This run uses the IHP SG13G2 PDK with a modified .lib file. The gates' delay, capacitance and power values were changed, so the results differ from those of the original IHP SG13G2. The other PDK files (.lef, .gds, wire RC) are unchanged.

==> config.mk <==
export PLATFORM = ihp-sg13g2
export DESIGN_NAME = ffa_initiator
export DESIGN_NICKNAME = d
export VERILOG_FILES = /design/src/rtl/ffa_pkg.sv /design/src/rtl/ffa_initiator.sv
export SDC_FILE = /design/constraint.sdc
export NUM_CORES = 1
export LEC_CHECK = 0
export BUFFER_PORTS_ARGS = -buffer_cell sg13g2_buf_2
export CAP_MARGIN = 0
export CORE_UTILIZATION = 56
export CTS_CLUSTER_DIAMETER = 40
export DETAILED_ROUTE_END_ITERATION = 10
export HOLD_SLACK_MARGIN = 0.02
export LIB_FILES = /design/modified/sg13g2_stdcell_typ_1p20V_25C.lib
export PLACE_DENSITY_LB_ADDON = 0.05
export SYNTH_ARGS = -nofsm -noshare
export SYNTH_HDL_FRONTEND = slang
export SYNTH_SLANG_ARGS = --single-unit
export TNS_END_PERCENT = 10
==> constraint.sdc <==
create_clock -name clk -period 2.2 [get_ports clk]
set_input_delay 0.11 -clock clk [delete_from_list [all_inputs] [get_ports clk]]
set_output_delay 0.11 -clock clk [all_outputs]
set_load 0.05 [all_outputs]
==> src/rtl/ffa_pkg.sv <==
// Shared types and default widths for the FFA initiator.
package ffa_pkg;

  typedef enum logic [1:0] {
    INIT  = 2'd0,
    IDLE  = 2'd1,
    ISSUE = 2'd2,
    RESP  = 2'd3
  } state_t;

  localparam int DEF_DATA_W = 8;
  localparam int DEF_ADDR_W = 3;
  localparam int DEF_DATA_N = 8;
  localparam int ERR_CNT_W  = 8;

endpackage

==> src/rtl/ffa_initiator.sv <==
// Single-outstanding request initiator for a small synchronous array,
// with an optional zero-fill sweep after reset and a saturating error counter.
module ffa_initiator
  import ffa_pkg::*;
#(
  parameter int DATA_W  = DEF_DATA_W,
  parameter int ADDR_W  = DEF_ADDR_W,
  parameter int DATA_N  = DEF_DATA_N,
  parameter int INIT_EN = 1
) (
  input  logic                 clk,
  input  logic                 resetn,
  input  logic                 req_valid,
  output logic                 req_ready,
  input  logic                 req_wr,
  input  logic [ADDR_W-1:0]    req_addr,
  input  logic [DATA_W-1:0]    req_wdata,
  output logic                 resp_valid,
  input  logic                 resp_ready,
  output logic [DATA_W-1:0]    resp_rdata,
  output logic                 resp_err,
  output logic [ERR_CNT_W-1:0] err_cnt,
  output logic                 busy,
  output logic                 arr_wr,
  output logic                 arr_rd,
  output logic [ADDR_W-1:0]    arr_addr,
  output logic [DATA_W-1:0]    arr_din,
  input  logic [DATA_W-1:0]    arr_dout,
  input  logic                 arr_error
);

  // One extra bit so DATA_N == 2**ADDR_W is representable.
  localparam logic [ADDR_W:0] DATA_N_V   = (ADDR_W+1)'(DATA_N);
  localparam logic [ADDR_W:0] SWEEP_LAST = (ADDR_W+1)'(DATA_N - 1);
  localparam logic [ADDR_W:0] CNT_ONE    = (ADDR_W+1)'(1);
  localparam logic [ERR_CNT_W-1:0] ERR_MAX = '1;
  localparam logic [ERR_CNT_W-1:0] ERR_ONE = ERR_CNT_W'(1);

  state_t state, next_state;

  logic [ADDR_W:0]   init_cnt;
  logic              op_wr;
  logic [ADDR_W-1:0] op_addr;
  logic [DATA_W-1:0] op_wdata;
  logic              in_range;

  assign in_range = ({1'b0, op_addr} < DATA_N_V);

  always_ff @(posedge clk) begin
    if (!resetn) begin
      state <= (INIT_EN != 0) ? INIT : IDLE;
    end else begin
      state <= next_state;
    end
  end

  always_comb begin
    next_state = state;
    case (state)
      INIT:    if (init_cnt == SWEEP_LAST) next_state = IDLE;
      IDLE:    if (req_valid)              next_state = ISSUE;
      ISSUE:                               next_state = RESP;
      RESP:    if (resp_ready)             next_state = IDLE;
      default:                             next_state = IDLE;
    endcase
  end

  // Strobes are gated by resetn so the array sees nothing while reset is held.
  always_comb begin
    req_ready = (state == IDLE);
    busy      = (state != IDLE);
    arr_wr    = 1'b0;
    arr_rd    = 1'b0;
    arr_addr  = '0;
    arr_din   = '0;
    if (resetn) begin
      case (state)
        INIT: begin
          arr_wr   = 1'b1;
          arr_addr = init_cnt[ADDR_W-1:0];
        end
        ISSUE: begin
          if (in_range) begin
            arr_wr   = op_wr;
            arr_rd   = !op_wr;
            arr_addr = op_addr;
            arr_din  = op_wr ? op_wdata : '0;
          end
        end
        default: ;
      endcase
    end
  end

  always_ff @(posedge clk) begin
    if (!resetn) begin
      init_cnt   <= '0;
      op_wr      <= 1'b0;
      op_addr    <= '0;
      op_wdata   <= '0;
      resp_valid <= 1'b0;
      resp_rdata <= '0;
      resp_err   <= 1'b0;
      err_cnt    <= '0;
    end else begin
      if (state == INIT) begin
        init_cnt <= init_cnt + CNT_ONE;
      end
      if (req_valid && req_ready) begin
        op_wr    <= req_wr;
        op_addr  <= req_addr;
        op_wdata <= req_wdata;
      end
      if (state == ISSUE) begin
        resp_valid <= 1'b1;
        resp_rdata <= (!op_wr && in_range) ? arr_dout : '0;
        resp_err   <= arr_error | !in_range;
      end else if (resp_valid && resp_ready) begin
        resp_valid <= 1'b0;
        resp_rdata <= '0;
        resp_err   <= 1'b0;
        if (resp_err && (err_cnt != ERR_MAX)) begin
          err_cnt <= err_cnt + ERR_ONE;
        end
      end
    end
  end

endmodule
==> ihp-sg13g2_excerpts/config.mk <==
# Excerpt of ihp-sg13g2/config.mk
# A value set with ?= is a default, which the design's own settings replace.
export DONT_USE_CELLS += \
sg13g2_lgcp_1 \
sg13g2_sighold \
sg13g2_slgcp_1 \
sg13g2_dfrbp_2
export IO_PLACER_V ?= Metal2
export IO_PLACER_H ?= Metal3
export CORE_MARGIN ?= 17.5
export PLACE_DENSITY ?= 0.65
export MIN_ROUTING_LAYER    ?= Metal2
export MAX_ROUTING_LAYER    ?= Metal5
==> ihp-sg13g2_excerpts/tech.lef <==
# Excerpt of ihp-sg13g2/lef/sg13g2_tech.lef
LAYER Metal1
  TYPE ROUTING ;
  DIRECTION HORIZONTAL ;
  PITCH 0.42 ;
  WIDTH 0.16 ;
END Metal1
LAYER Metal2
  TYPE ROUTING ;
  DIRECTION VERTICAL ;
  PITCH 0.48 ;
  WIDTH 0.20 ;
END Metal2
LAYER Metal3
  TYPE ROUTING ;
  DIRECTION HORIZONTAL ;
  PITCH 0.42 ;
  WIDTH 0.20 ;
END Metal3
LAYER Metal4
  TYPE ROUTING ;
  DIRECTION VERTICAL ;
  PITCH 0.48 ;
  WIDTH 0.20 ;
END Metal4
LAYER Metal5
  TYPE ROUTING ;
  DIRECTION HORIZONTAL ;
  PITCH 0.42 ;
  WIDTH 0.20 ;
END Metal5
# Excerpt of ihp-sg13g2/lef/sg13g2_stdcell.lef
SITE CoreSite
  CLASS CORE ;
  SIZE 0.48 BY 3.78 ;
END CoreSite
==> ihp-sg13g2_excerpts/setRC.tcl <==
# Excerpt of ihp-sg13g2/setRC.tcl
# Resistance in kohm and capacitance in pF, per um of wire. Final timing uses extracted values instead.
set_layer_rc -layer Metal2 -resistance 2.53519E-03 -capacitance 1.69121E-04
set_layer_rc -layer Metal3 -resistance 1.54329E-03 -capacitance 1.82832E-04
set_layer_rc -layer Metal4 -resistance 6.31424E-04 -capacitance 1.66454E-04
set_layer_rc -layer Metal5 -resistance 6.84051E-04 -capacitance 8.57431E-05
set_wire_rc -signal -resistance 2.07259E-03 -capacitance 1.73072E-04
set_wire_rc -clock -resistance 2.48603E-03 -capacitance 1.44812E-04
==> ihp-sg13g2_excerpts/modified/cells.lib <==
/* modified .lib (not the original values) */
/* An excerpt, not the whole library; the values are the modified ones that the flow read. It holds,
   for a selection of cell families, the type with the most instances after synthesis of run 1. It
   also covers part of the worst setup path after synthesis of run 1. Delay tables are given for
   some arcs of that path, cut to the rows and columns near its slews and loads. Further tables are
   examples, with their first few index points only. Other cells, attributes and tables are omitted.
   */
/* /design/modified/sg13g2_stdcell_typ_1p20V_25C.lib (modified) */
library (sg13g2_stdcell_typ_1p20V_25C) {
  delay_model : table_lookup;
  capacitive_load_unit (1,pf);
  leakage_power_unit : "1pW";
  time_unit : "1ns";
  voltage_unit : "1V";
  nom_voltage : 1.2;
  power_lut_template (POWER_7x7ds1) {
    variable_1 : input_transition_time;
    variable_2 : total_output_net_capacitance;
  }
  lu_table_template (TIMING_DELAY_7x7ds1) {
    variable_1 : input_net_transition;
    variable_2 : total_output_net_capacitance;
  }
  power_lut_template (passive_POWER_7x1ds1) {
    variable_1 : input_transition_time;
  }
  cell (sg13g2_a21oi_1) {
    area : 9.072;
    cell_leakage_power : 49.2251;
    pin (Y) {
      direction : "output";
      function : "!((A1*A2)+B1)";
      timing () {
        related_pin : "A1";
        timing_sense : negative_unate;
        timing_type : combinational;
        cell_rise (TIMING_DELAY_7x7ds1) {
          index_1 ("0.0186, 0.0966");
          index_2 ("0.001, 0.0234, 0.039");
          values ( \
            "0.0347135, 0.13224, 0.198865", \
            "0.0537594, 0.15626, 0.223198" \
          );
        }
      }
      internal_power () {
        related_pin : "B1";
        rise_power (POWER_7x7ds1) {
          index_1 ("0.0186, 0.0966, 0.174");
          index_2 ("0.001, 0.0234, 0.039");
          values ( \
            "0.0030426, 0.00364966, 0.00359366", \
            "0.00296195, 0.00331201, 0.00337718", \
            "0.00317088, 0.00320815, 0.00328888" \
          );
        }
      }
    }
    pin (A1) {
      direction : "input";
      capacitance : 0.00337559;
    }
    pin (A2) {
      direction : "input";
      capacitance : 0.00341543;
    }
    pin (B1) {
      direction : "input";
      capacitance : 0.00322368;
    }
  }
  cell (sg13g2_and2_1) {
    area : 9.072;
    cell_leakage_power : 79.8138;
    pin (X) {
      direction : "output";
      function : "(A*B)";
    }
    pin (A) {
      direction : "input";
      capacitance : 0.00246628;
    }
    pin (B) {
      direction : "input";
      capacitance : 0.00246004;
    }
  }
  cell (sg13g2_and4_1) {
    area : 14.5152;
    pin (X) {
      direction : "output";
      function : "(A*B*C*D)";
      timing () {
        related_pin : "D";
        timing_sense : positive_unate;
        timing_type : combinational;
        cell_rise (TIMING_DELAY_7x7ds1) {
          index_1 ("0.174, 0.3294, 0.6408");
          index_2 ("0.001, 0.0234");
          values ( \
            "0.203199, 0.294216", \
            "0.237284, 0.331228", \
            "0.288196, 0.387372" \
          );
        }
      }
    }
    pin (A) {
      direction : "input";
      capacitance : 0.00229868;
    }
    pin (B) {
      direction : "input";
      capacitance : 0.00242092;
    }
    pin (C) {
      direction : "input";
      capacitance : 0.00241645;
    }
    pin (D) {
      direction : "input";
      capacitance : 0.00242418;
    }
  }
  cell (sg13g2_buf_1) {
    area : 7.2576;
    cell_leakage_power : 70.6029;
    pin (X) {
      direction : "output";
      function : "A";
      timing () {
        related_pin : "A";
        timing_sense : positive_unate;
        timing_type : combinational;
        cell_rise (TIMING_DELAY_7x7ds1) {
          index_1 ("0.0186, 0.0966");
          index_2 ("0.001, 0.0234, 0.039");
          values ( \
            "0.0397607, 0.092252, 0.127113", \
            "0.0663794, 0.119382, 0.1543" \
          );
        }
      }
    }
    pin (A) {
      direction : "input";
      capacitance : 0.00285187;
    }
  }
  cell (sg13g2_dfrbpq_1) {
    area : 48.9888;
    cell_leakage_power : 459.464;
    pin (Q) {
      direction : "output";
      function : "IQ";
      timing () {
        related_pin : "CLK";
        timing_sense : non_unate;
        timing_type : rising_edge;
        cell_rise (TIMING_DELAY_7x7ds1) {
          index_1 ("0.0186, 0.0966, 0.174");
          index_2 ("0.039, 0.0648");
          values ( \
            "0.198654, 0.252556", \
            "0.227351, 0.280984", \
            "0.246503, 0.300129" \
          );
        }
      }
    }
    pin (CLK) {
      direction : "input";
      capacitance : 0.00351749;
      internal_power () {
        rise_power (passive_POWER_7x1ds1) {
          index_1 ("0.0186, 0.0966, 0.174");
          values ( \
            "0.0118201, 0.0114067, 0.011435" \
          );
        }
      }
    }
    pin (D) {
      direction : "input";
      capacitance : 0.00180292;
    }
    pin (RESET_B) {
      direction : "input";
      capacitance : 0.00646006;
    }
    ff (IQ,IQN) {
      clear : "RESET_B'";
      clocked_on : "CLK";
      next_state : "D";
    }
  }
  cell (sg13g2_inv_1) {
    area : 5.4432;
    cell_leakage_power : 47.2524;
    pin (Y) {
      direction : "output";
      function : "!(A)";
      timing () {
        related_pin : "A";
        timing_sense : negative_unate;
        timing_type : combinational;
        cell_rise (TIMING_DELAY_7x7ds1) {
          index_1 ("0.0186, 0.0966, 0.174");
          index_2 ("0.001, 0.0234, 0.039");
          values ( \
            "0.0187139, 0.0772562, 0.116605", \
            "0.0362484, 0.115915, 0.156831", \
            "0.045008, 0.146537, 0.192226" \
          );
        }
      }
    }
    pin (A) {
      direction : "input";
      capacitance : 0.00367034;
    }
  }
  cell (sg13g2_nand2_1) {
    area : 7.2576;
    cell_leakage_power : 59.3093;
    pin (Y) {
      direction : "output";
      function : "!(A*B)";
      internal_power () {
        related_pin : "B";
        rise_power (POWER_7x7ds1) {
          index_1 ("0.0186, 0.0966, 0.174");
          index_2 ("0.001, 0.0234");
          values ( \
            "0.00285804, 0.00307421", \
            "0.00263453, 0.00287476", \
            "0.00280498, 0.00278441" \
          );
        }
      }
    }
    pin (A) {
      direction : "input";
      capacitance : 0.00297251;
    }
    pin (B) {
      direction : "input";
      capacitance : 0.00306746;
    }
  }
  cell (sg13g2_nand3_1) {
    area : 9.072;
    pin (Y) {
      direction : "output";
      function : "!(A*B*C)";
      timing () {
        related_pin : "B";
        timing_sense : negative_unate;
        timing_type : combinational;
        cell_fall (TIMING_DELAY_7x7ds1) {
          index_1 ("0.174, 0.3294, 0.6408");
          index_2 ("0.001, 0.0234, 0.039");
          values ( \
            "0.105116, 0.277526, 0.381187", \
            "0.130301, 0.336294, 0.448004", \
            "0.165198, 0.431301, 0.560919" \
          );
        }
      }
    }
    pin (A) {
      direction : "input";
      capacitance : 0.00296616;
    }
    pin (B) {
      direction : "input";
      capacitance : 0.00309977;
    }
    pin (C) {
      direction : "input";
      capacitance : 0.00306855;
    }
  }
  cell (sg13g2_nor2_1) {
    area : 7.2576;
    cell_leakage_power : 47.2664;
    pin (Y) {
      direction : "output";
      function : "!(A+B)";
    }
    pin (A) {
      direction : "input";
      capacitance : 0.00337515;
    }
    pin (B) {
      direction : "input";
      capacitance : 0.00324016;
    }
  }
  cell (sg13g2_nor4_2) {
    area : 21.7728;
    pin (Y) {
      direction : "output";
      function : "!(A+B+C+D)";
      timing () {
        related_pin : "B";
        timing_sense : negative_unate;
        timing_type : combinational;
        cell_rise (TIMING_DELAY_7x7ds1) {
          index_1 ("0.174, 0.3294");
          index_2 ("0.001, 0.0468");
          values ( \
            "0.127524, 0.369062", \
            "0.14709, 0.40369" \
          );
        }
      }
    }
    pin (A) {
      direction : "input";
      capacitance : 0.00639236;
    }
    pin (B) {
      direction : "input";
      capacitance : 0.00634605;
    }
    pin (C) {
      direction : "input";
      capacitance : 0.00629599;
    }
    pin (D) {
      direction : "input";
      capacitance : 0.00614271;
    }
  }
  cell (sg13g2_o21ai_1) {
    area : 9.072;
    cell_leakage_power : 101.312;
    pin (Y) {
      direction : "output";
      function : "!((A1+A2)*B1)";
      timing () {
        related_pin : "A1";
        timing_sense : negative_unate;
        timing_type : combinational;
        cell_rise (TIMING_DELAY_7x7ds1) {
          index_1 ("0.0186, 0.0966");
          index_2 ("0.001, 0.0234, 0.039");
          values ( \
            "0.078873, 0.26388, 0.390561", \
            "0.112511, 0.302118, 0.429133" \
          );
        }
      }
    }
    pin (A1) {
      direction : "input";
      capacitance : 0.00374242;
    }
    pin (A2) {
      direction : "input";
      capacitance : 0.00370807;
    }
    pin (B1) {
      direction : "input";
      capacitance : 0.00356269;
    }
  }
  cell (sg13g2_tiehi) {
    area : 7.2576;
    cell_leakage_power : 55.7435;
    pin (L_HI) {
      direction : "output";
      function : "1";
    }
  }
  cell (sg13g2_xnor2_1) {
    area : 14.5152;
    cell_leakage_power : 118.808;
    pin (Y) {
      direction : "output";
      function : "!(A^B)";
      timing () {
        related_pin : "A";
        timing_sense : non_unate;
        timing_type : combinational;
        cell_rise (TIMING_DELAY_7x7ds1) {
          index_1 ("0.0186, 0.0966");
          index_2 ("0.001, 0.0234");
          values ( \
            "0.0685391, 0.234883", \
            "0.103242, 0.275415" \
          );
        }
      }
    }
    pin (A) {
      direction : "input";
      capacitance : 0.00764563;
    }
    pin (B) {
      direction : "input";
      capacitance : 0.0069201;
    }
  }
}
Results with the modified .lib:
-- Word-level counts from Yosys, hierarchy flattened
Cells that the tools add are included.
- output and inout bits: 33
- word-level logic and storage cells: 48
- input port bits: 25
- bits in registers: 36
- add/sub/neg operators: 2
- eq/ne operators: 9
- bitwise gates (word level): 1
- muxes and demuxes: 19
- reductions and logical operators: 8
- operator list (kind ; count):
    2-to-1 mux 8 bit ; 6
    adder 8 x 1 -> 8 bit, second input constant ; 1
    != test 8 bit, second input constant ; 1
    one-hot mux 2 bit (4 select lines) ; 1
    2-to-1 mux 1 bit ; 6
    2-to-1 mux 2 bit ; 3
    != test 2 bit, second input constant ; 3
    one-hot mux 3 bit (2 select lines) ; 1
    AND reduction 3 bit ; 2
    adder 4 x 1 -> 4 bit, second input constant ; 1
    == test 2 bit, second input constant ; 2
    == test 4 x 3 -> 1 bit, second input constant ; 1
    logical AND 1 bit ; 3
    2-to-1 mux 3 bit ; 1
    == test 2 x 1 -> 1 bit, second input constant ; 1
    zero test 2 bit ; 1
    != test 2 x 1 -> 1 bit, second input constant ; 1
    one-hot mux 1 bit (2 select lines) ; 1
    nonzero test 2 bit ; 1
    zero test 1 bit ; 1
    inverter 1 bit ; 1

-- Depth between registers and ports, before layout
Gate-level depths: netlist of run 1.
- word-level depth: 3
- gate-level depth with buffers: 5
- gate-level depth less buffers: 4

-- Least setup slack after synthesis of run 1
Ideal clock, no wire load.
- kind: register to register
- start: register resp_valid
- end: register err_cnt[6]
- cell stages (with the launch flop): 5
- setup slack: 1154 ps
- required time: 2108 ps
- setup time: 92 ps
- path buffers: 0
- arrival time: 954 ps
- cells stage by stage: dfrbpq_1 > nand3_1 > nor4_2 > and4_1 > nor3_1
- word-level cells in the longest chain between the ends: 2
- ends and longest elaborated chain (element ; RTL line ; RTL):
    start: declaration ; ffa_initiator.sv:18 ; output logic resp_valid,
    start signal: assignment ; ffa_initiator.sv:101 ; resp_valid <= 1'b0;
    start signal: assignment ; ffa_initiator.sv:115 ; resp_valid <= 1'b1;
    start signal: assignment ; ffa_initiator.sv:119 ; resp_valid <= 1'b0;
    logical AND 1 bit ; ffa_initiator.sv:118 ; end else if (resp_valid && resp_ready) begin
    AND reduction 3 bit (no line) ; n/a ;
    end signal: assignment ; ffa_initiator.sv:123 ; err_cnt <= err_cnt + ERR_ONE;
    end: declaration ; ffa_initiator.sv:22 ; output logic [ERR_CNT_W-1:0] err_cnt,
No other way between the ends.
A chain may end at the register's enable or synchronous reset.

-- Final worst setup path of run 1
- start: register state[1]
- end: output port arr_din[5]
- word-level cells in the longest chain between the ends: 3
- ends and longest elaborated chain (element ; RTL line ; RTL):
    start: declaration ; ffa_initiator.sv:39 ; state_t state, next_state;
    start signal: assignment ; ffa_initiator.sv:51 ; state <= (INIT_EN != 0) ? INIT : IDLE;
    start signal: assignment ; ffa_initiator.sv:53 ; state <= next_state;
    == test 2 bit ; ffa_initiator.sv:77 ; case (state)
    2-to-1 mux 8 bit ; ffa_initiator.sv:77 ;
    2-to-1 mux 8 bit ; ffa_initiator.sv:76 ; if (resetn) begin
    end: declaration ; ffa_initiator.sv:27 ; output logic [DATA_W-1:0] arr_din,
No other way between the ends.

-- Use of the excerpt's cells after synthesis of run 1
- instances and area (cell ; count ; area of all instances (um^2)):
    dfrbpq_1 ; 36 ; 1763.6
    nand2_1 ; 30 ; 217.7
    a21oi_1 ; 25 ; 226.8
    inv_1 ; 17 ; 92.5
    nand3_1 ; 16 ; 145.2
    nor2_1 ; 15 ; 108.9
    buf_1 ; 10 ; 72.6
    and2_1 ; 9 ; 81.6
    o21ai_1 ; 9 ; 81.6
    and4_1 ; 5 ; 72.6
    xnor2_1 ; 5 ; 72.6
    nor4_2 ; 1 ; 21.8
    tiehi ; 1 ; 7.3
    other types (7) ; 22 ; 226.8
    all cells ; 201 ; 3191.5

-- Worst setup path after synthesis of run 1, arc by arc
Ideal clock, no wire load.
- kind: register to register
- launch clock arrival: 0.0000 ns
- arcs (cell ; timing arc ; edges ; input slew (ns) ; load capacitance (pF) ; arc delay (ns)):
    dfrbpq_1 ; CLK->Q ; rise->rise ; 0.0000 ; 0.0632 ; 0.2424
    nand3_1 ; B->Y ; rise->fall ; 0.1968 ; 0.0160 ; 0.2276
    nor4_2 ; B->Y ; fall->rise ; 0.1874 ; 0.0209 ; 0.2345
    and4_1 ; D->X ; rise->rise ; 0.2066 ; 0.0033 ; 0.2198
    nor3_1 ; C->Y ; rise->fall ; 0.0478 ; 0.0018 ; 0.0299
- arrival time: 0.9542 ns
- required time: 2.1078 ns
- setup slack: 1.1536 ns

Results with the modified .lib:
==> results of run 1 <==
[per-stage QoR]
stage	worst slack, ns	cell area [sq um]	hold slack, ns
floorplan	1.15	3450	0.202
global placement	1.09	3970	0.225
detailed placement	1.05	3970	0.228
CTS	0.837	4120	0.0623
global route	0.742	4120	0.0523
finish	0.855	4120	0.0684
[flip-flops by register name, summed over array words and instances, names as in the netlist]
register    flops
init_cnt        4
err_cnt         8
op_wr           1
resp_rdata      8
state           2
op_wdata        8
op_addr         3
resp_err        1
resp_valid      1
[final timing paths]
check                      startpoint                        to  slack [ns]  depth (start not counted)
min reg2reg  op_wdata[3]$_SDFFE_PN0P_  op_wdata[3]$_SDFFE_PN0P_        0.23                          2
max             state[1]$_SDFFE_PN0P_                arr_din[5]        0.85                          6
max reg2reg     state[1]$_SDFFE_PN0P_   err_cnt[6]$_SDFFE_PN0P_        1.08                          6
min                       req_addr[0]   op_addr[0]$_SDFFE_PN0P_        0.07                          3
[critical path, cell delays in order, from the launching register on]
cell      delay [ns]
dfrbpq_1        0.14
buf_1           0.13
nor2b_2         0.13
buf_1           0.14
and3_1          0.26
and2_1          0.14
buf_2           0.12
[Yosys cell counts]
library cell	number	area [sq um]
a21oi_1	25	227
a221oi_1	2	29.0
a22oi_1	1	10.8
and2_1	9	81.6
and3_1	3	38.1
and4_1	5	72.6
buf_1	10	72.6
dfrbpq_1	36	1760
inv_1	17	92.5
nand2_1	30	218
nand2b_1	3	27.2
nand3_1	16	145
nor2_1	15	109
nor2b_1	2	18.1
nor2b_2	1	12.7
nor3_1	10	90.7
nor4_2	1	21.8
o21ai_1	9	81.6
tiehi	1	7.26
xnor2_1	5	72.6
[cell type report]
type | count | area share, %
Clock buffer | 9 | 3.17
Clock inverter | 4 | 0.528
Inverter | 17 | 2.24
Multi-Input combinational cell | 137 | 30.5
Sequential cell | 36 | 42.8
Tie cell | 36 | 6.34
Timing Repair Buffer | 68 | 14.5
[power breakdown]
group | switching [W] | total (W) | internal [W]
sequential | 0.00000438 | 0.000962 | 0.000957
combinational | 0.0000452 | 0.0000714 | 0.0000262
clock | 0.000177 | 0.000351 | 0.000174
[metal layers]
metal,part of all wire [%],vias to the layer above
Metal5,0,-
Metal3,44,13
Metal2,55,693
Metal4,1.4,0
Metal1,-,876
[logic make-up after synthesis]
| logic type | after synthesis | synth area share, % |
|---|---|---|
| xor gates and xnor gates | 5 | 2.27 |
| other | 1 | 0.227 |
| DFF | 36 | 55.3 |
| AOI/OAI and AO/OA | 37 | 10.9 |
| buffers and inverters | 27 | 5.17 |
| and+or+nand+nor | 95 | 26.2 |
==> impl_metrics.py, run 1 <==
metrics = {
    "global_routing": {
        "grt_pass1_wl_um": 9780,
        "grt_use_total_pct": 7.30,
        "use_metal3_pct": 11.3,
        "antenna_found_initial": 0,
        "metal4_usage_pct": 0.119,
        "grt_pass1_vias": 1626,
        "use_metal2_pct": 18.8,
        "grt_max_degree": 9,
        "overflow": 0,
        "busiest_layer": "Metal2",
    },
    "power_and_ir_drop": {
        "p_per_area_nw_per_um2": 336,
        "p_total_w": 0.00138,
        "ir_drop_v": 0.00210,
        "cellLeakagePower_nw": 80.3,
    },
    "detailed_routing": {
        "wl_metal3_um": 2670,
        "metal4_wirelength_um": 85,
        "drt_first_pass_iters": 4,
        "avgRoutedWirePerCell_um": 19.9,
        "vias": 1582,
        "drt-metal2-wl_um": 3350,
        "postRouteAntennaNets": 0,
        "drcViolationCount": 0,
        "drt_iter0_drc": 109,
        "vias_per_cell": 5.15,
        "wl_um": 6110,
    },
    "synthesis": {
        "ys_seq_area_share_pct": 55.3,
        "syn-instance-count": 201,
        "syn_area_sq_um": 3190,
        "syn_area_per_cell_sq_um": 15.9,
        "yosysUniqueCellTypes": 20,
        "ys_seq_elements": 36,
        "ys_warn_count": 1,
    },
    "clock_tree": {
        "clock_latency_ns": 0.18,
        "cts_sinks": 36,
        "clockBufferDepth": 2,
        "postCtsHoldBufs": 0,
        "tritoncts": "done",
        "cts_inserted_buffers": 9,
        "cts-root-buf": "buf_4",
        "h-tree-depth": 3,
        "cts.repair.resized": 0,
        "path_clk_slew_ns": 0.04,
        "postCtsSetupBuffers": 0,
    },
    "placement": {
        "dp_hpwl_um": 4790,
        "place_inst": 294,
        "port_buffers": 57,
        "gp_congestion": 0.506,
    },
    "floorplan": {
        "core-area_sq_um": 5380,
        "taps": 0,
        "die_y_um": 110,
        "ioPinCount": 58,
        "rows": 19,
        "initial_core_util_pct": 59.3,
        "die_area_sq_um": 12200,
        "fp.dieW_um": 110,
    },
    "setup_path": {
        "cp.arrival_ns": 1.24,
        "criticalPathCategory": "reg2out",
        "worst_setup_path_start_kind": "register",
        "cp.required_ns": 2.09,
        "cp-end-kind": "output pin",
        "cp_max_fo": 8,
    },
    "timing": {
        "final.period_utilization_pct": 61.1,
        "setup_tns_ns": 0,
        "timing.fmax_mhz": 743,
        "rsz0062_at_grt": "false",
        "fin_skew_ns": 0.00403,
        "finalMaxSlewViolations": 0,
        "hold_violations": 0,
        "setup_viol": 0,
        "min_period_ns": 1.35,
        "tightest_slew_ns": 0.392,
        "slew-limit-headroom_pct": 84.4,
        "fanout_violations": 0,
    },
    "cells_and_area": {
        "finalNonFillerCells": 307,
        "final_cell_mix": "57 x buf_2, 36 x dfrbpq_1, 36 x tiehi",
        "drive_gt1_share_pct": 22.1,
        "num-fill-cells": 256,
        "nets": 330,
        "regArea_sq_um": 1760,
        "final_common_cell": "buf_2",
        "post-route-util_pct": 76.7,
        "multiInputGateArea_sq_um": 1260,
        "area_delta_synth_final_pct": 29.2,
        "n_antenna_cell": 0,
    },
    "flow_run": {
        "max-cap-violations": 0,
    },
    "status": {
        "outcome": "complete, no violations",
    },
    "worst_hold_path": {
        "hp-class": "in2reg",
    },
}
Note: power is estimated with default switching activity, not from simulation.
==> inputs of run 2 (changes only) <==
Settings changed: ABC_AREA set to 1, CORE_UTILIZATION 56 to 52.
Clock period 2.2 ns to 1.4 ns, I/O delays scaled along.
Results with the modified .lib:
==> impl_metrics.py, run 2 <==
metrics = {
    "timing": {
        "slew-limit-headroom_pct": 88.2,
        "finalMaxSlewViolations": 0,
        "tightest_slew_ns": 0.296,
        "hold_ws_ns": 0.0334,
        "setup_viol": 0,
        "hold_violations": 0,
        "min_period_ns": 1.15,
        "fin_skew_ns": 0.00207,
        "setup_tns_ns": 0,
        "final.period_utilization_pct": 82.0,
        "fin_ws_ns": 0.252,
        "rsz0062_at_grt": "false",
        "fanout_violations": 0,
        "timing.fmax_mhz": 871,
    },
    "placement": {
        "gp_congestion": 0.514,
        "dp_hpwl_um": 4920,
        "place_inst": 309,
        "port_buffers": 57,
        "dpl_worst_slack_ns": 0.445,
    },
    "setup_path": {
        "worstReg2RegStart": "state[1]$_SDFFE_PN0P_",
        "worst_setup_path_start_kind": "register",
        "startpoint": "state[0]$_SDFFE_PN0P_",
        "criticalPathCategory": "reg2out",
        "cp.arrival_ns": 1.08,
        "cp.required_ns": 1.33,
        "cp_max_fo": 8,
        "cp-end-kind": "output pin",
    },
    "global_routing": {
        "grt_use_total_pct": 6.95,
        "grt_max_degree": 9,
        "grt_pass1_wl_um": 9660,
        "use_metal2_pct": 17.4,
        "busiest_layer": "Metal2",
        "overflow": 0,
        "metal4_usage_pct": 0,
        "use_metal3_pct": 11.1,
        "grt_pass1_vias": 1663,
        "antenna_found_initial": 0,
    },
    "cells_and_area": {
        "num-fill-cells": 326,
        "n_antenna_cell": 0,
        "finalNonFillerCells": 324,
        "nets": 347,
        "final_cell_mix": "57 x buf_2, 54 x nor2_1, 36 x dfrbpq_1, 36 x tiehi, 32 x inv_1",
        "top_regs": "err_cnt (8), op_wdata (8), resp_rdata (8)",
        "drive_gt1_share_pct": 23.5,
        "area_delta_synth_final_pct": 30.7,
        "final_common_cell": "buf_2",
    },
    "power_and_ir_drop": {
        "ir_drop_v": 0.0145,
        "p_per_area_nw_per_um2": 565,
        "p_clk_share_pct": 23.2,
        "cellLeakagePower_nw": 102,
        "seq_power_share_pct": 66.6,
        "netSwitchingPower_w": 0.000453,
        "p_sw_share_pct": 19.1,
        "power.internal_w": 0.00192,
        "comb_power_share_pct": 10.2,
    },
    "status": {
        "outcome": "complete, no violations",
    },
    "floorplan": {
        "ioPinCount": 58,
        "taps": 0,
        "die_area_sq_um": 12900,
        "fp.dieW_um": 114,
        "core-area_sq_um": 5910,
        "rows": 20,
        "die_y_um": 114,
        "initial_core_util_pct": 54.3,
    },
    "synthesis": {
        "synth_commonest_cells": "54 x nor2_1, 36 x dfrbpq_1, 28 x inv_1",
        "synth_flop_cell": "dfrbpq_1",
        "ys_warn_count": 1,
        "yosys.area.top_type_share_pct": 54.9,
        "ys_seq_area_share_pct": 54.9,
        "ys_seq_elements": 36,
        "syn_area_per_cell_sq_um": 15.1,
        "yosysMostFrequentCell": "nor2_1",
        "synthTopCellsByArea": "dfrbpq_1 55%, nor2_1 12%, nor3_1 6.8%",
        "syn-instance-count": 213,
        "synth_top_cell_by_area": "dfrbpq_1",
        "yosysUniqueCellTypes": 19,
        "syn_area_sq_um": 3210,
    },
    "clock_tree": {
        "cts_sinks": 36,
        "cts-root-buf": "buf_4",
        "tritoncts": "done",
        "cts_inserted_buffers": 9,
        "clockBufferDepth": 2,
        "h-tree-depth": 3,
        "path_clk_slew_ns": 0.03,
        "postCtsSetupBuffers": 0,
        "clock_latency_ns": 0.18,
    },
    "detailed_routing": {
        "vias_per_cell": 4.70,
        "drcViolationCount": 0,
        "drt_first_pass_iters": 4,
        "avgRoutedWirePerCell_um": 18.6,
        "drt_iter0_drc": 67,
        "wl_um": 6020,
        "postRouteAntennaNets": 0,
        "vias": 1523,
    },
    "flow_run": {
        "max-cap-violations": 0,
    },
    "worst_hold_path": {
        "hp-class": "in2reg",
        "hold_path.startpoint": "req_wdata[3]",
    },
}
## run 2: cell type report
class | count | area [sq um] | area share, %
Tie cell | 36 | 261 | 6.23
Multi-Input combinational cell | 140 | 1230 | 29.3
Clock buffer | 9 | 131 | 3.11
Inverter | 30 | 167 | 3.98
Sequential cell | 36 | 1760 | 42.0
Timing Repair Buffer | 69 | 622 | 14.8
Clock inverter | 4 | 21.8 | 0.519
## run 2: through the flow
| stage | total power [W] | util [%] | cell area [sq um] |
|---|---|---|---|
| 2_1_floorplan | 0.00175 | - | 3470 |
| 6_report | 0.00237 | 71.0 | 4200 |
| 5_1_grt | 0.00246 | 71.0 | 4200 |
| 4_1_cts | 0.00238 | 70.7 | 4180 |
| 3_3_place_gp | 0.00183 | 67.8 | 4010 |
| 3_5_place_dp | 0.00183 | 67.8 | 4010 |
## run 2: power groups by stage
stage / Sequential [W] / Clock, W / Combinational (W)
5_1_grt: 0.00158 / 0.000608 / 0.000265
2_1_floorplan: 0.00162 / 0 / 0.000134
4_1_cts: 0.00158 / 0.000562 / 0.000240
3_5_place_dp: 0.00159 / 0 / 0.000237
6_report: 0.00158 / 0.000550 / 0.000241
3_3_place_gp: 0.00159 / 0 / 0.000236
## run 2: cells by family (layout without fill, tap and decap cells)
logic type / after synthesis / count (layout) / synth area share [%]
AOI/OAI and AO/OA: 30 / 30 / 9.42
other: 1 / 36 / 0.226
and+or+nand+nor: 108 / 108 / 28.0
xor gates and xnor gates: 2 / 2 / 0.904
DFF: 36 / 36 / 54.9
buffers and inverters: 36 / 112 / 6.55
## run 2: layer usage
metal / wire, um / share of wire [%] / up-vias
Metal1: - / - / 897
Metal2: 3390 / 56 / 614
Metal3: 2590 / 43 / 12
Metal4: 29 / 0.48 / 0
Metal5: 0 / 0 / -
## run 2: final timing paths
kind	end	slack, ns	depth (start not counted)
max	arr_din[5]	0.25	6
max reg2reg	op_addr[1]$_SDFFE_PN0P_	0.43	7
min reg2reg	err_cnt[7]$_SDFFE_PN0P_	0.23	2
min	op_wdata[3]$_SDFFE_PN0P_	0.03	3
## run 2: timing repair
action / 4_1_cts / 5_1_grt
endpoints found under the hold margin: 1 / 1
hold buffers: 1 / 1
gates resized for setup: 0 / 0
## run 2: critical path, stage by stage, from the launching register on
cell,delay (ns)
dfrbpq_1,0.15
inv_2,0.05
nand2_2,0.08
nor2_1,0.18
nand2_2,0.22
nor2b_1,0.09
buf_2,0.13
==> inputs of run 3 (changes only) <==
Settings changed: ABC_AREA 1 to 0, CORE_UTILIZATION 52 to 47.
Clock period 1.4 ns to 1 ns, I/O delays scaled along.
Results with the modified .lib:
==> impl_metrics.py, run 3 (synthesis results as in run 1) <==
metrics = {
    "status": {
        "outcome": "complete, no violations",
    },
    "power_and_ir_drop": {
        "p_per_area_nw_per_um2": 696,
        "ir_drop_v": 0.00734,
        "cellLeakagePower_nw": 131,
    },
    "setup_path": {
        "cp_cell_sequence": "nand3_1 > nor3_1 > and4_1 > nor3_1",
        "cp.arrival_ns": 1.03,
        "cp-end-kind": "register",
        "criticalPathCategory": "reg2reg",
        "cpMaxStageDelayCell": "nor3_1",
        "cp_max_fo": 5,
        "cp.required_ns": 1.09,
        "worst_setup_path_start_kind": "register",
        "slowest_delay_ns": 0.23,
        "cpMostUsedCell": "nor3_1",
    },
    "timing": {
        "tightest_slew_ns": 0.214,
        "rsz0062_at_grt": "true",
        "final.period_utilization_pct": 94.2,
        "timing.fmax_mhz": 1060,
        "fin_ws_ns": 0.0580,
        "setup_tns_ns": 0,
        "fanout_violations": 0,
        "slew-limit-headroom_pct": 91.5,
        "fin_skew_ns": 0.00215,
        "hold_violations": 0,
        "setup_viol": 0,
        "min_period_ns": 0.942,
        "finalMaxSlewViolations": 0,
    },
    "detailed_routing": {
        "drt_iter0_drc": 69,
        "vias": 1609,
        "wl_um": 6570,
        "vias_per_cell": 4.89,
        "avgRoutedWirePerCell_um": 20.0,
        "drcViolationCount": 0,
        "drt_first_pass_iters": 4,
        "postRouteAntennaNets": 0,
    },
    "clock_tree": {
        "path_clk_slew_ns": 0.04,
        "cts-root-buf": "buf_4",
        "cts_inserted_buffers": 9,
        "tritoncts": "done",
        "clock_latency_ns": 0.18,
        "cts_sinks": 36,
        "clockBufferDepth": 2,
        "h-tree-depth": 3,
    },
    "global_routing": {
        "overflow": 0,
        "grt_pass1_wl_um": 10300,
        "grt_use_total_pct": 6.76,
        "antenna_found_initial": 0,
        "grt_max_degree": 9,
        "grt_pass1_vias": 1665,
    },
    "floorplan": {
        "ioPinCount": 58,
        "die_area_sq_um": 13800,
        "fp.dieW_um": 117,
        "rows": 21,
        "core-area_sq_um": 6520,
        "taps": 0,
        "die_y_um": 117,
        "initial_core_util_pct": 49.0,
    },
    "worst_hold_path": {
        "hp-class": "in2reg",
    },
    "cells_and_area": {
        "top_regs": "err_cnt (8), op_wdata (8), resp_rdata (8)",
        "final_common_cell": "buf_2",
        "drive_gt1_share_pct": 21.9,
        "n_antenna_cell": 0,
        "final_cell_mix": "53 x buf_2, 36 x dfrbpq_1, 36 x tiehi",
        "finalNonFillerCells": 329,
        "nets": 352,
        "num-fill-cells": 341,
        "area_delta_synth_final_pct": 39.2,
        "post-route-util_pct": 68.2,
    },
    "placement": {
        "port_buffers": 57,
        "gp_congestion": 0.567,
        "dpl_worst_slack_ns": 0.0387,
        "place_inst": 299,
        "dp_hpwl_um": 4870,
    },
    "flow_run": {
        "max-cap-violations": 0,
    },
}
## run 3: cell types whose count changed in the layout (fill, tap and decap cells not counted), moves of 10 or more
cell / previous run / this run
nand2_1: 8 / 30
nor3_1: 24 / 10
inv_1: 32 / 21
dlygate4sd3_1: 2 / 13
nand3_1: 2 / 16
nor2_1: 54 / 15
nor2b_1: 12 / 2
## run 3: power by group
group / internal, W / total [W] / switching [W]
sequential: 0.00211 / 0.00212 / 0.00000974
combinational: 0.0000887 / 0.000194 / 0.000105
clock: 0.000383 / 0.000784 / 0.000401
total: 0.00258 / 0.00309 / 0.000516
## run 3: final cells by class
type                            instances  area, sq um  share of cell area, %
Inverter                               17         92.5                   2.08
Tie cell                               36          261                   5.88
Sequential cell                        36         1760                   39.7
Multi-Input combinational cell        137         1260                   28.3
Clock buffer                            9          131                   2.94
Timing Repair Buffer                   90          918                   20.7
Clock inverter                          4         21.8                  0.490
## run 3: worst paths after layout
path                                         startpoint                         end  slack [ns]  depth (start not counted)
worst min register to register  err_cnt[1]$_SDFFE_PN0P_     err_cnt[1]$_SDFFE_PN0P_        0.23                          2
worst max register to register  resp_valid$_SDFFE_PN0P_     err_cnt[3]$_SDFFE_PN0P_        0.06                          4
worst min-delay path                        arr_dout[1]  resp_rdata[1]$_SDFFE_PN0P_        0.03                          3
worst max-delay path            resp_valid$_SDFFE_PN0P_     err_cnt[3]$_SDFFE_PN0P_        0.06                          4
## run 3: what timing repair did
item                                    in CTS  in global routing
endpoints found under the hold margin       13                  0
resized for setup                            1                  9
hold buffers                                13                  0
endpoints found under the setup margin       8                 17
pin swaps                                    1                  4
setup buffers                                2                  2
## run 3: stage by stage
stage	power [W]	hold slack [ns]	cell area, sq um
2_1_floorplan	0.00223	0.142	3450
6_report	0.00309	0.0293	4440
3_5_place_dp	0.00229	0.198	4010
3_3_place_gp	0.00229	0.194	4010
5_1_grt	0.00319	0.0259	4440
4_1_cts	0.00311	0.0243	4390
## run 3: layer usage
layer,routed length (um),track usage [%],vias to the layer above
Metal1,-,-,912
Metal4,70,0,2
Metal2,3950,18.7,682
Metal3,2540,9.50,13
Metal5,9,0,-
## run 3: worst max-delay path, delay by kind of cell, from the launching register on
family           cells  cell delay [ns]
flip-flops           1             0.16
AND/OR/NAND/NOR      4             0.69
